$ cat config.mk
export PLATFORM = ihp-sg13g2
export DESIGN_NAME = instruction_fetch_hc_flat
export DESIGN_NICKNAME = d
export VERILOG_FILES = /design/src/rtl/instruction_fetch_hc_if.sv /design/src/rtl/instruction_fetch_hc.sv /design/src/flat_wrapper.sv
export SDC_FILE = /design/constraint.sdc
export NUM_CORES = 1
export LEC_CHECK = 0
export BUFFER_PORTS_ARGS = -buffer_cell sg13g2_buf_4
export CORE_ASPECT_RATIO = 2
export CORE_UTILIZATION = 45
export CTS_CLUSTER_SIZE = 7
export DETAILED_ROUTE_END_ITERATION = 16
export GPL_TIMING_DRIVEN = 0
export PLACE_DENSITY_LB_ADDON = 0.15
export SLEW_MARGIN = 30
export SYNTH_ARGS = -nofsm -noshare
export SYNTH_HDL_FRONTEND = slang
export SYNTH_SLANG_ARGS = --single-unit
$ cat constraint.sdc
create_clock -name clock -period 1.75 [get_ports clock]
set_input_delay 0.175 -clock clock [delete_from_list [all_inputs] [get_ports clock]]
set_output_delay 0.175 -clock clock [all_outputs]
set_load 0.03 [all_outputs]
$ cat src/rtl/instruction_fetch_hc_if.sv
// Fetch-stage bundle: PC hookup, instruction-memory port and decode handoff.
interface instruction_fetch_hc_if #(
    parameter int unsigned ADDR_SIZE  = 16,
    parameter int unsigned INSTR_SIZE = 16
);
    logic                  fetch_en;
    logic                  flush;
    logic [ADDR_SIZE-1:0]  pc_value;
    logic                  pc_inc;
    logic                  mem_req;
    logic [ADDR_SIZE-1:0]  mem_addr;
    logic                  mem_gnt;
    logic                  mem_rvalid;
    logic [INSTR_SIZE-1:0] mem_rdata;
    logic                  instr_valid;
    logic [INSTR_SIZE-1:0] instr_data;
    logic [ADDR_SIZE-1:0]  instr_addr;
    logic                  instr_ready;

    // Fetch controller side
    modport master (
        input  fetch_en, flush, pc_value, mem_gnt, mem_rvalid, mem_rdata, instr_ready,
        output pc_inc, mem_req, mem_addr, instr_valid, instr_data, instr_addr
    );

    // Surrounding pipeline / memory side
    modport slave (
        output fetch_en, flush, pc_value, mem_gnt, mem_rvalid, mem_rdata, instr_ready,
        input  pc_inc, mem_req, mem_addr, instr_valid, instr_data, instr_addr
    );
endinterface

$ cat src/rtl/instruction_fetch_hc.sv
// Fetch controller: one outstanding read per PC value, holds the result for decode,
// and discards in-flight work on a redirect flush.
module instruction_fetch_hc #(
    parameter int unsigned ADDR_SIZE  = 16,
    parameter int unsigned INSTR_SIZE = 16
) (
    input  logic                   clock,
    input  logic                   reset_n,
    instruction_fetch_hc_if.master bus
);
    typedef enum logic [1:0] {
        IDLE = 2'd0,
        REQ  = 2'd1,
        WAIT = 2'd2,
        HOLD = 2'd3
    } state_t;

    state_t                state;
    logic                  drop;
    logic [ADDR_SIZE-1:0]  pend_addr;
    logic                  instr_valid_reg;
    logic [INSTR_SIZE-1:0] instr_data_reg;
    logic [ADDR_SIZE-1:0]  instr_addr_reg;
    logic                  grant_taken;

    // A request is only live in REQ without a flush; a grant counts only with fetching enabled
    assign grant_taken  = (state == REQ) && !bus.flush && bus.fetch_en && bus.mem_gnt;
    assign bus.mem_req  = (state == REQ) && !bus.flush;
    assign bus.pc_inc   = grant_taken;
    assign bus.mem_addr = bus.pc_value;

    assign bus.instr_valid = instr_valid_reg;
    assign bus.instr_data  = instr_data_reg;
    assign bus.instr_addr  = instr_addr_reg;

    // Fetch FSM with registered instruction output and stale-response drop flag
    always_ff @(posedge clock or negedge reset_n) begin
        if (!reset_n) begin
            state           <= IDLE;
            drop            <= 1'b0;
            pend_addr       <= '0;
            instr_valid_reg <= 1'b0;
            instr_data_reg  <= '0;
            instr_addr_reg  <= '0;
        end else begin
            case (state)
                IDLE: begin
                    if (bus.fetch_en) state <= REQ;
                end
                REQ: begin
                    if (grant_taken) begin
                        pend_addr <= bus.pc_value;
                        state     <= WAIT;
                    end else if (!bus.flush && !bus.fetch_en) begin
                        state <= IDLE;
                    end
                end
                WAIT: begin
                    if (bus.mem_rvalid) begin
                        if (drop || bus.flush) begin
                            drop  <= 1'b0;
                            state <= bus.fetch_en ? REQ : IDLE;
                        end else begin
                            instr_data_reg  <= bus.mem_rdata;
                            instr_addr_reg  <= pend_addr;
                            instr_valid_reg <= 1'b1;
                            state           <= HOLD;
                        end
                    end else if (bus.flush) begin
                        drop <= 1'b1;
                    end
                end
                HOLD: begin
                    // Flush wins over ready: the held instruction is simply discarded
                    if (bus.flush || bus.instr_ready) begin
                        instr_valid_reg <= 1'b0;
                        state           <= bus.fetch_en ? REQ : IDLE;
                    end
                end
                default: state <= IDLE;
            endcase
        end
    end
endmodule

$ cat src/flat_wrapper.sv
// flat-port wrapper written by rule: the top's interface ports become plain ports
module instruction_fetch_hc_flat 
#(
    parameter int unsigned ADDR_SIZE  = 16,
    parameter int unsigned INSTR_SIZE = 16
)
  (clock, reset_n, bus_fetch_en, bus_flush, bus_pc_value, bus_mem_gnt, bus_mem_rvalid, bus_mem_rdata, bus_instr_ready, bus_pc_inc, bus_mem_req, bus_mem_addr, bus_instr_valid, bus_instr_data, bus_instr_addr);
  instruction_fetch_hc_if #(.ADDR_SIZE(ADDR_SIZE), .INSTR_SIZE(INSTR_SIZE)) bus_i ();
  input  logic clock;
  input  logic reset_n;
  input wire logic [$bits(bus_i.fetch_en)-1:0] bus_fetch_en;
  input wire logic [$bits(bus_i.flush)-1:0] bus_flush;
  input wire logic [$bits(bus_i.pc_value)-1:0] bus_pc_value;
  input wire logic [$bits(bus_i.mem_gnt)-1:0] bus_mem_gnt;
  input wire logic [$bits(bus_i.mem_rvalid)-1:0] bus_mem_rvalid;
  input wire logic [$bits(bus_i.mem_rdata)-1:0] bus_mem_rdata;
  input wire logic [$bits(bus_i.instr_ready)-1:0] bus_instr_ready;
  output wire logic [$bits(bus_i.pc_inc)-1:0] bus_pc_inc;
  output wire logic [$bits(bus_i.mem_req)-1:0] bus_mem_req;
  output wire logic [$bits(bus_i.mem_addr)-1:0] bus_mem_addr;
  output wire logic [$bits(bus_i.instr_valid)-1:0] bus_instr_valid;
  output wire logic [$bits(bus_i.instr_data)-1:0] bus_instr_data;
  output wire logic [$bits(bus_i.instr_addr)-1:0] bus_instr_addr;
  assign bus_i.fetch_en = bus_fetch_en;
  assign bus_i.flush = bus_flush;
  assign bus_i.pc_value = bus_pc_value;
  assign bus_i.mem_gnt = bus_mem_gnt;
  assign bus_i.mem_rvalid = bus_mem_rvalid;
  assign bus_i.mem_rdata = bus_mem_rdata;
  assign bus_i.instr_ready = bus_instr_ready;
  assign bus_pc_inc = bus_i.pc_inc;
  assign bus_mem_req = bus_i.mem_req;
  assign bus_mem_addr = bus_i.mem_addr;
  assign bus_instr_valid = bus_i.instr_valid;
  assign bus_instr_data = bus_i.instr_data;
  assign bus_instr_addr = bus_i.instr_addr;
  instruction_fetch_hc #(.ADDR_SIZE(ADDR_SIZE), .INSTR_SIZE(INSTR_SIZE)) u_core (.clock(clock), .reset_n(reset_n), .bus(bus_i));
endmodule
==> impl_metrics.env, run 1 <==
export IMPL_status="completed"
export IMPL_wl_metal2_mm=4.489
export IMPL_first_pass_iters=4
export IMPL_min_from="bus_mem_rvalid"
export IMPL_synthToLayoutAreaGrowth_pct=38.26
export IMPL_routed_wl_mm=7.588
export IMPL_slew_limit_headroom=0.8947
export IMPL_core_area_sq_um=8764
export IMPL_tns_ns=0
export IMPL_swShare=0.2327
export IMPL_p_leak_nw=247.5
export IMPL_cts_sinks=52
export IMPL_p_seq_frac=0.602
export IMPL_synth_comb_area_leader="multiplexers"
export IMPL_wl_metal3_mm=3.076
export IMPL_syn_avg_cell_area_sq_um=27.02
export IMPL_grt_max_degree=9
export IMPL_drive_above_1_share=0.4129
export IMPL_drv_fanout=0
export IMPL_setup_ws_ns=0.1999
export IMPL_drt_iter0_markers=78
export IMPL_cts_setup_buffers=0
export IMPL_die_w_um=101.9
export IMPL_intPower_mw=3.138
export IMPL_synth_xor_area_share=0
export IMPL_critPathTopFamily="buffers and inverters"
export IMPL_setup_viol=0
export IMPL_power_density_nw_per_um2=734.7
export IMPL_ctsResizeCount=0
export IMPL_crit_path_max_incr_delay_ns=0.21
export IMPL_num_antenna_cells=0
export IMPL_synth_nets=188
export IMPL_vias=1402
export IMPL_dr_wl_metal4_um=22
export IMPL_critPathCaptureType="output pin"
export IMPL_cts_max_level=3
export IMPL_rrSetupSlack_ns=0.43
export IMPL_fin_crit_sh=0.8858
export IMPL_combPwrFrac=0.289
export IMPL_critPathMaxFanout=8
export IMPL_post_route_min_period_ns=1.550
export IMPL_yosysUniqueCellTypes=21
export IMPL_final_antenna_net_count=0
export IMPL_vdd_drop_max_mv=3.897
export IMPL_syn_cell_area_sq_um=4026
export IMPL_max_freq_mhz=645.1
export IMPL_hp_class="in -> reg"
export IMPL_synth_seq_cells=52
export IMPL_dpl_worst_slack_ns=0.3467
export IMPL_worst_pin_slew_ns=0.2640
export IMPL_reg2reg_from="u_core.state[0]$_DFFE_PN0P_"
export IMPL_slew_violations=0
export IMPL_grt_pass1_vias=1625
export IMPL_yosysSeqAreaShare=0.6327
export IMPL_clockRootBuffer="buf_4"
export IMPL_power_switching_mw=0.9516
export IMPL_reg2reg_depth=7
export IMPL_hold_path_end="u_core.drop$_DFFE_PN0P_"
export IMPL_hold_viol=0
export IMPL_synth_compound_area_frac=0.02072
export IMPL_p_clk_frac=0.109
export IMPL_gp_congestion=0.5394
export IMPL_rows=35
export IMPL_r2r_end="u_core.bus.instr_addr[9]$_DFFE_PN0P_"
export IMPL_syn_inst=149
export IMPL_nets=301
export IMPL_io_buffers=89
export IMPL_path_cells="buf_1 -> and2_1 -> and3_1 -> buf_8 -> buf_16 -> buf_2 -> buf_4"
export IMPL_well_tap_count=0
export IMPL_critPathArrivalTime_ns=1.38
export IMPL_dieArea_sq_um=17200
export IMPL_drcViolationCount=0
export IMPL_hpwl_mm=6.264
export IMPL_critPathRequiredTime_ns=1.57
export IMPL_cts_made_buffers=9
export IMPL_worst_path_buf_inv=5
export IMPL_dieHeight_um=168.8
export IMPL_rsz0062_at_grt="no"
export IMPL_clockBufferDepth=2
export IMPL_ff_latch_area_sq_um=2547
export IMPL_post_drt_wl_per_cell_um=28.74
export IMPL_hold_depth=2
export IMPL_synthMuxAreaShare=0.2177
export IMPL_yosysWarnings=1
export IMPL_cap_viol_max_count=0
export IMPL_fillers=439
export IMPL_crit_type="reg -> out"
export IMPL_overflow=0
export IMPL_antenna_found_initial=0
export IMPL_skew_ns=0.004529
export IMPL_start_util=0.4594
export IMPL_multi_input_area_sq_um=1129
export IMPL_vias_per_cell=5.311
export IMPL_yosys_area_share_simple=0.04191
export IMPL_hold_buffers=0
export IMPL_grt_usage=0.06577
export IMPL_slowest_stage="dfrbpq_1"
export IMPL_grt_pass1_wl_mm=11.89
export IMPL_clk_latency_ns=0.23
export IMPL_finalPower_mw=4.090
export IMPL_clk_pin_slew_ns=0.05
export IMPL_cp_start_kind="flop"
export IMPL_cts_tree="built"
export IMPL_ios=90
-- worst reg2reg max path: stages (launching register included) --
cell      delay [ns]
dfrbpq_1        0.20
buf_1           0.14
nor2b_2         0.09
and3_1          0.15
buf_8           0.10
buf_16          0.08
buf_1           0.23
mux2_1          0.22
-- layer usage --
metal   GRT usage  up-vias  part of all wire
Metal5          0        -                 0
Metal4          0        0            0.0029
Metal3    0.09233        6              0.41
Metal2     0.1838      624              0.59
Metal1          -      772                 -
-- layout by cell type, fill, tap and decap left out, drive strengths merged --
cell type | netlist | routed
nor3 | 1 | 1
nand3 | 2 | 2
dfrbpq | 52 | 52
a221oi | 1 | 1
nor2 | 3 | 3
a22oi | 1 | 1
inv | 1 | 5
o21ai | 3 | 3
buf | 22 | 133
and3 | 2 | 2
a21oi | 2 | 2
mux2 | 48 | 48
nand2b | 2 | 2
or2 | 1 | 1
nor2b | 4 | 4
a21o | 1 | 1
and2 | 3 | 3
-- Yosys cell counts --
| cell type | instances | area, sq um |
|---|---|---|
| nor2b_1 | 3 | 27.22 |
| and3_1 | 2 | 25.40 |
| nor2b_2 | 1 | 12.70 |
| o21ai_1 | 3 | 27.22 |
| nor3_1 | 1 | 9.072 |
| mux2_2 | 3 | 59.88 |
| dfrbpq_1 | 52 | 2547 |
| nand2b_1 | 2 | 18.14 |
| a21oi_1 | 2 | 18.14 |
| a22oi_1 | 1 | 10.85 |
| nand3_1 | 2 | 18.14 |
| a21o_1 | 1 | 12.70 |
| or2_1 | 1 | 9.072 |
| buf_16 | 4 | 181.4 |
| nor2_1 | 3 | 21.77 |
| buf_1 | 16 | 116.1 |
| and2_1 | 3 | 27.22 |
| a221oi_1 | 1 | 14.52 |
| mux2_1 | 45 | 816.5 |
| inv_1 | 1 | 5.443 |
| buf_8 | 2 | 47.17 |
-- stage by stage --
step,hold WS (ns),area (sq um),utilization,cells
after floorplan,0.2466,4026,-,149
after global placement,0.2825,5318,0.6068,238
after detailed placement,0.2927,5412,0.6176,251
after CTS,0.09501,5565,0.6350,264
after global routing,0.08184,5567,0.6352,264
final,0.1006,5567,0.6352,264
-- worst max-delay path by stage --
stage | startpoint | endpoint | slack, ns | cells past startpoint
after CTS | u_core.state[0]$_DFFE_PN0P_ | bus_pc_inc | 0.07 | 7
after global routing | u_core.state[0]$_DFFE_PN0P_ | bus_pc_inc | 0.1 | 7
after floorplan | u_core.state[1]$_DFFE_PN0P_ | u_core.bus.instr_addr[10]$_DFFE_PN0P_ | 0.81 | 5
after detailed placement | u_core.state[0]$_DFFE_PN0P_ | bus_pc_inc | 0.35 | 7
after global placement | u_core.state[0]$_DFFE_PN0P_ | bus_pc_inc | 0.71 | 5
final | u_core.state[0]$_DFFE_PN0P_ | bus_pc_inc | 0.20 | 7
-- power groups by stage --
stage / Combinational, mW / Clock, mW / Sequential, mW
floorplan: 0.407 / 0 / 2.71
global placement: 1.16 / 0 / 2.49
finish: 1.18 / 0.447 / 2.46
detailed placement: 1.20 / 0 / 2.49
CTS: 1.20 / 0.456 / 2.47
global route: 1.26 / 0.498 / 2.51
-- cells by family after synthesis --
logic type / Yosys count
flops: 52
mux: 48
buf+inv: 23
simple gates: 18
compound gates: 8
-- final cells by class --
class	instances	area share
clock inverter	4	0.003911
timing repair buffer	102	0.2493
inverter	1	0.0009778
clock buffer	9	0.02347
multi-input combinational	74	0.2027
buffer	22	0.06193
sequential	52	0.4576
(Power assumes the default switching activity.)
==> run 2: changes to the inputs <==
RECOVER_POWER = 50   (was default)
==> run 2 against run 1 <==
Against the previous run:
- clock skew fell by 0.0011 ns
- sequential share of layout area up 1.6 points
- worst setup slack improved by 0.0091 ns
- clock power about the same
- combinational power fell by 6%
- worst hold slack better by 0.0028 ns
- non-clock buffer count is the same
- design area fell by 3.3%
- critical path type unchanged
- largest power group unchanged
==> impl_metrics.env, run 2 (synthesis results as in run 1) <==
export IMPL_cts_made_buffers=9
export IMPL_post_drt_wl_per_cell_um=28.82
export IMPL_critPathMaxFanout=8
export IMPL_setup_ws_ns=0.2090
export IMPL_grt_pass1_vias=1625
export IMPL_cts_max_level=3
export IMPL_hold_viol=0
export IMPL_fin_crit_sh=0.8805
export IMPL_power_density_nw_per_um2=746.4
export IMPL_final_common_cell="buf_4"
export IMPL_gp_congestion=0.5394
export IMPL_cp_start_kind="flop"
export IMPL_crit_type="reg -> out"
export IMPL_p_leak_nw=255.0
export IMPL_skew_ns=0.003427
export IMPL_rows=35
export IMPL_clk_latency_ns=0.23
export IMPL_num_antenna_cells=0
export IMPL_clockRootBuffer="buf_4"
export IMPL_clockBufferDepth=2
export IMPL_cap_viol_max_count=0
export IMPL_drt_iter0_markers=67
export IMPL_crit_path_max_incr_delay_ns=0.21
export IMPL_max_freq_mhz=648.9
export IMPL_post_route_min_period_ns=1.541
export IMPL_dp_cells=251
export IMPL_hold_buffers=0
export IMPL_die_w_um=101.9
export IMPL_overflow=0
export IMPL_vias_per_cell=5.371
export IMPL_hp_class="in -> reg"
export IMPL_routed_wl_mm=7.608
export IMPL_final_antenna_net_count=0
export IMPL_core_area_sq_um=8764
export IMPL_rsz0062_at_grt="no"
export IMPL_worst_pin_slew_ns=0.2676
export IMPL_synthToLayoutAreaGrowth_pct=33.66
export IMPL_finalPower_mw=4.017
export IMPL_setup_viol=0
export IMPL_slew_limit_headroom=0.8933
export IMPL_vias=1418
export IMPL_critPathCaptureType="output pin"
export IMPL_drv_fanout=0
export IMPL_dieHeight_um=168.8
export IMPL_nets=301
export IMPL_wl_metal3_mm=3.082
export IMPL_ios=90
export IMPL_antenna_found_initial=0
export IMPL_io_buffers=89
export IMPL_dr_wl_metal4_um=13
export IMPL_drive_above_1_share=0.3144
export IMPL_status="completed"
export IMPL_vdd_drop_max_mv=3.907
export IMPL_slew_violations=0
export IMPL_start_util=0.4594
export IMPL_clk_pin_slew_ns=0.05
export IMPL_well_tap_count=0
export IMPL_cts_sinks=52
export IMPL_first_pass_iters=4
export IMPL_drcViolationCount=0
export IMPL_grt_usage=0.06577
export IMPL_critPathRequiredTime_ns=1.57
export IMPL_path_cells="buf_1 -> and2_1 -> and3_1 -> buf_8 -> buf_16 -> buf_2 -> buf_4"
export IMPL_cts_tree="built"
export IMPL_hpwl_mm=6.264
export IMPL_layout_cells_non_filler=264
export IMPL_top_layer="Metal4"
export IMPL_mostFrequentLayoutCells="buf_4, buf_1, dfrbpq_1"
export IMPL_wl_metal2_mm=4.512
export IMPL_critPathArrivalTime_ns=1.37
export IMPL_dieArea_sq_um=17200
export IMPL_slowest_stage="dfrbpq_1"
export IMPL_tns_ns=0
export IMPL_grt_pass1_wl_mm=11.89
export IMPL_dpl_worst_slack_ns=0.3467
export IMPL_grt_max_degree=9
run 2: cell types whose count changed in the layout (fill, tap and decap cells not counted):
cell	before	now
buf_1	28	53
nor2b_2	1	0
buf_4	98	73
nor2b_1	3	4
run 2: path summary, 6_finish.rpt:
| check | startpoint | end | slack [ns] | cells past startpoint |
|---|---|---|---|---|
| worst max register to register | u_core.state[0]$_DFFE_PN0P_ | u_core.bus.instr_addr[9]$_DFFE_PN0P_ | 0.38 | 7 |
| min in group asynchronous | reset_n | u_core.pend_addr[2]$_DFFE_PN0P_ | 0.33 | 2 |
| worst max-delay path | u_core.state[0]$_DFFE_PN0P_ | bus_pc_inc | 0.21 | 7 |
| worst min-delay path | bus_mem_rvalid | u_core.drop$_DFFE_PN0P_ | 0.10 | 2 |
| worst min register to register | u_core.drop$_DFFE_PN0P_ | u_core.drop$_DFFE_PN0P_ | 0.31 | 2 |
| max in group asynchronous | reset_n | u_core.bus.instr_addr[0]$_DFFE_PN0P_ | 1.10 | 3 |
run 2: critical path, delay by kind of cell (launching register included):
family,cells,cell delay [ns]
buf+inv,5,0.64
flops,1,0.21
simple gates,2,0.29
run 2: area by class of cell:
| cell class | instances | area [sq um] |
|---|---|---|
| Clock inverter | 4 | 21.77 |
| Buffer | 22 | 344.7 |
| Fill cell | 444 | 3382 |
| Timing Repair Buffer | 102 | 1207 |
| Sequential cell | 52 | 2547 |
| Clock buffer | 9 | 130.6 |
| Multi-Input combinational cell | 74 | 1125 |
| Inverter | 1 | 5.443 |
run 2: per-layer routing:
layer | vias to the layer above | GRT usage
Metal5 | - | 0
Metal4 | 0 | 0
Metal3 | 8 | 0.09233
Metal2 | 639 | 0.1838
Metal1 | 771 | -
run 2: what timing repair did:
item	4_1_cts	5_1_grt
setup buffers	0	0
setup endpoints to repair	0	1
resized for setup	0	1
run 2: report_power, final:
part | switching [mW] | total [mW] | internal [mW]
registers | 0.167 | 2.46 | 2.29
clock network | 0.248 | 0.445 | 0.196
logic | 0.528 | 1.11 | 0.584
run 2: stage by stage:
| stage | util | instance area [sq um] | hold WS (ns) |
|---|---|---|---|
| after floorplan | - | 4026 | 0.2466 |
| after global placement | 0.6068 | 5318 | 0.2825 |
| after detailed placement | 0.6176 | 5412 | 0.2927 |
| after CTS | 0.6350 | 5565 | 0.09501 |
| after global routing | 0.6141 | 5382 | 0.08184 |
| final | 0.6141 | 5382 | 0.1034 |
==> run 3: changes to the inputs <==
RECOVER_POWER = 100   (was 50)
==> run 3 against run 2 <==
Against the previous run:
- worst hold slack barely moved
- first-iteration DRC count rose by 4.5%
- clock skew grew 0.0014 ns
- global-route usage stayed put
- design area fell by 5.8%
- routed wire length about the same
- critical path type unchanged
- largest cell class unchanged
- largest power group unchanged
- highest routed layer unchanged
==> impl_metrics.env, run 3 (synthesis results as in run 1) <==
export IMPL_status="completed"
export IMPL_max_freq_mhz=637.1
export IMPL_cts_max_level=3
export IMPL_start_util=0.4594
export IMPL_ios=90
export IMPL_p_leak_nw=263.5
export IMPL_intPower_mw=2.930
export IMPL_hpwl_mm=6.264
export IMPL_critPathCaptureType="output pin"
export IMPL_grt_usage=0.06577
export IMPL_place_area_sq_um=5412
export IMPL_post_route_min_period_ns=1.570
export IMPL_gp_congestion=0.5394
export IMPL_io_buffers=89
export IMPL_clk_latency_ns=0.23
export IMPL_hold_viol=0
export IMPL_antenna_found_initial=0
export IMPL_cp_start_kind="flop"
export IMPL_power_switching_mw=0.9301
export IMPL_p_seq_frac=0.635
export IMPL_drive_above_1_share=0.2008
export IMPL_vdd_drop_max_mv=6.161
export IMPL_dieHeight_um=168.8
export IMPL_p_clk_frac=0.115
export IMPL_num_antenna_cells=0
export IMPL_multi_input_area_sq_um=1125
export IMPL_first_pass_iters=4
export IMPL_fillers=469
export IMPL_crit_type="reg -> out"
export IMPL_mostFrequentLayoutCells="buf_1, dfrbpq_1, buf_4"
export IMPL_skew_ns=0.004803
export IMPL_slew_limit_headroom=0.8942
export IMPL_rsz0062_at_grt="no"
export IMPL_nets=301
export IMPL_dpl_worst_slack_ns=0.3467
export IMPL_overflow=0
export IMPL_fin_util=0.5787
export IMPL_cts_made_buffers=9
export IMPL_clk_pin_slew_ns=0.05
export IMPL_finalPower_mw=3.860
export IMPL_setup_ws_ns=0.1803
export IMPL_swShare=0.2409
export IMPL_setup_viol=0
export IMPL_synthToLayoutAreaGrowth_pct=25.96
export IMPL_routed_wl_mm=7.605
export IMPL_hp_class="in -> reg"
export IMPL_worst_pin_slew_ns=0.2653
export IMPL_drcViolationCount=0
export IMPL_core_area_sq_um=8764
export IMPL_slew_violations=0
export IMPL_cap_viol_max_count=0
export IMPL_drv_fanout=0
export IMPL_critPathMaxFanout=8
export IMPL_critPathArrivalTime_ns=1.39
export IMPL_clockRootBuffer="buf_4"
export IMPL_cts_tree="built"
export IMPL_grt_pass1_wl_mm=11.89
export IMPL_critPathRequiredTime_ns=1.57
export IMPL_vias_per_cell=5.455
export IMPL_combPwrFrac=0.250
export IMPL_die_w_um=101.9
export IMPL_dieArea_sq_um=17200
export IMPL_tns_ns=0
export IMPL_clockBufferDepth=2
export IMPL_drt_iter0_markers=70
export IMPL_well_tap_count=0
export IMPL_ff_latch_area_sq_um=2547
export IMPL_fin_area_sq_um=5071
export IMPL_final_antenna_net_count=0
export IMPL_final_common_cell="buf_1"
export IMPL_cts_sinks=52
export IMPL_grt_max_degree=9
export IMPL_power_density_nw_per_um2=761.2
export IMPL_vias=1440
export IMPL_grt_pass1_vias=1625
export IMPL_rows=35
export IMPL_post_drt_wl_per_cell_um=28.81
export IMPL_fin_crit_sh=0.8970
[run 3: timing repair]
| action | CTS | global route |
|---|---|---|
| endpoints found under the hold margin | 0 | 0 |
| endpoints found under the setup margin | 0 | 1 |
| setup buffers | 0 | 0 |
| resized for setup | 0 | 1 |
| hold buffers | 0 | 0 |
[run 3: path summary, 6_finish.rpt]
check / from / to / slack, ns / cells past startpoint
setup / recovery: u_core.state[0]$_DFFE_PN0P_ / bus_pc_inc / 0.18 / 7
hold / removal: bus_mem_rvalid / u_core.drop$_DFFE_PN0P_ / 0.10 / 2
setup reg to reg: u_core.state[0]$_DFFE_PN0P_ / u_core.bus.instr_addr[9]$_DFFE_PN0P_ / 0.35 / 7
hold reg to reg: u_core.drop$_DFFE_PN0P_ / u_core.drop$_DFFE_PN0P_ / 0.30 / 2
max in group asynchronous: reset_n / u_core.bus.instr_addr[0]$_DFFE_PN0P_ / 1.09 / 3
min in group asynchronous: reset_n / u_core.pend_addr[15]$_DFFE_PN0P_ / 0.33 / 2
[run 3: metrics by stage]
stage / cells / hold WS (ns)
after floorplan: 149 / 0.2466
after global placement: 238 / 0.2825
after detailed placement: 251 / 0.2927
after CTS: 264 / 0.09501
after global routing: 264 / 0.08184
final: 264 / 0.1034
[run 3: power by group through the flow]
| stage | combinational [mW] | clock [mW] | sequential [mW] |
|---|---|---|---|
| 2_1_floorplan | 0.407 | 0 | 2.71 |
| 3_3_place_gp | 1.16 | 0 | 2.49 |
| 3_5_place_dp | 1.20 | 0 | 2.49 |
| 4_1_cts | 1.20 | 0.456 | 2.47 |
| 5_1_grt | 1.04 | 0.498 | 2.50 |
| 6_report | 0.966 | 0.444 | 2.45 |
[run 3: worst max-delay path, cell delays in order, from the launching register on]
cell and delay [ns]:
dfrbpq_1 0.21, buf_1 0.16, and2_1 0.14, and3_1 0.15, buf_8 0.10, buf_16 0.08, buf_2 0.15, buf_1 0.18
[run 3: cell type report]
type / count / area share
Clock buffer: 9 / 0.02576
Timing Repair Buffer: 102 / 0.1993
Inverter: 1 / 0.001073
Buffer: 22 / 0.04544
Sequential cell: 52 / 0.5023
Clock inverter: 4 / 0.004293
Multi-Input combinational cell: 74 / 0.2218
[run 3: layer usage]
layer,global-route usage,routed length [um],up-vias,share of wire
Metal5,0,0,-,0
Metal4,0,43,0,0.0057
Metal3,0.09233,3118,10,0.41
Metal2,0.1838,4444,657,0.58
Metal1,-,-,773,-
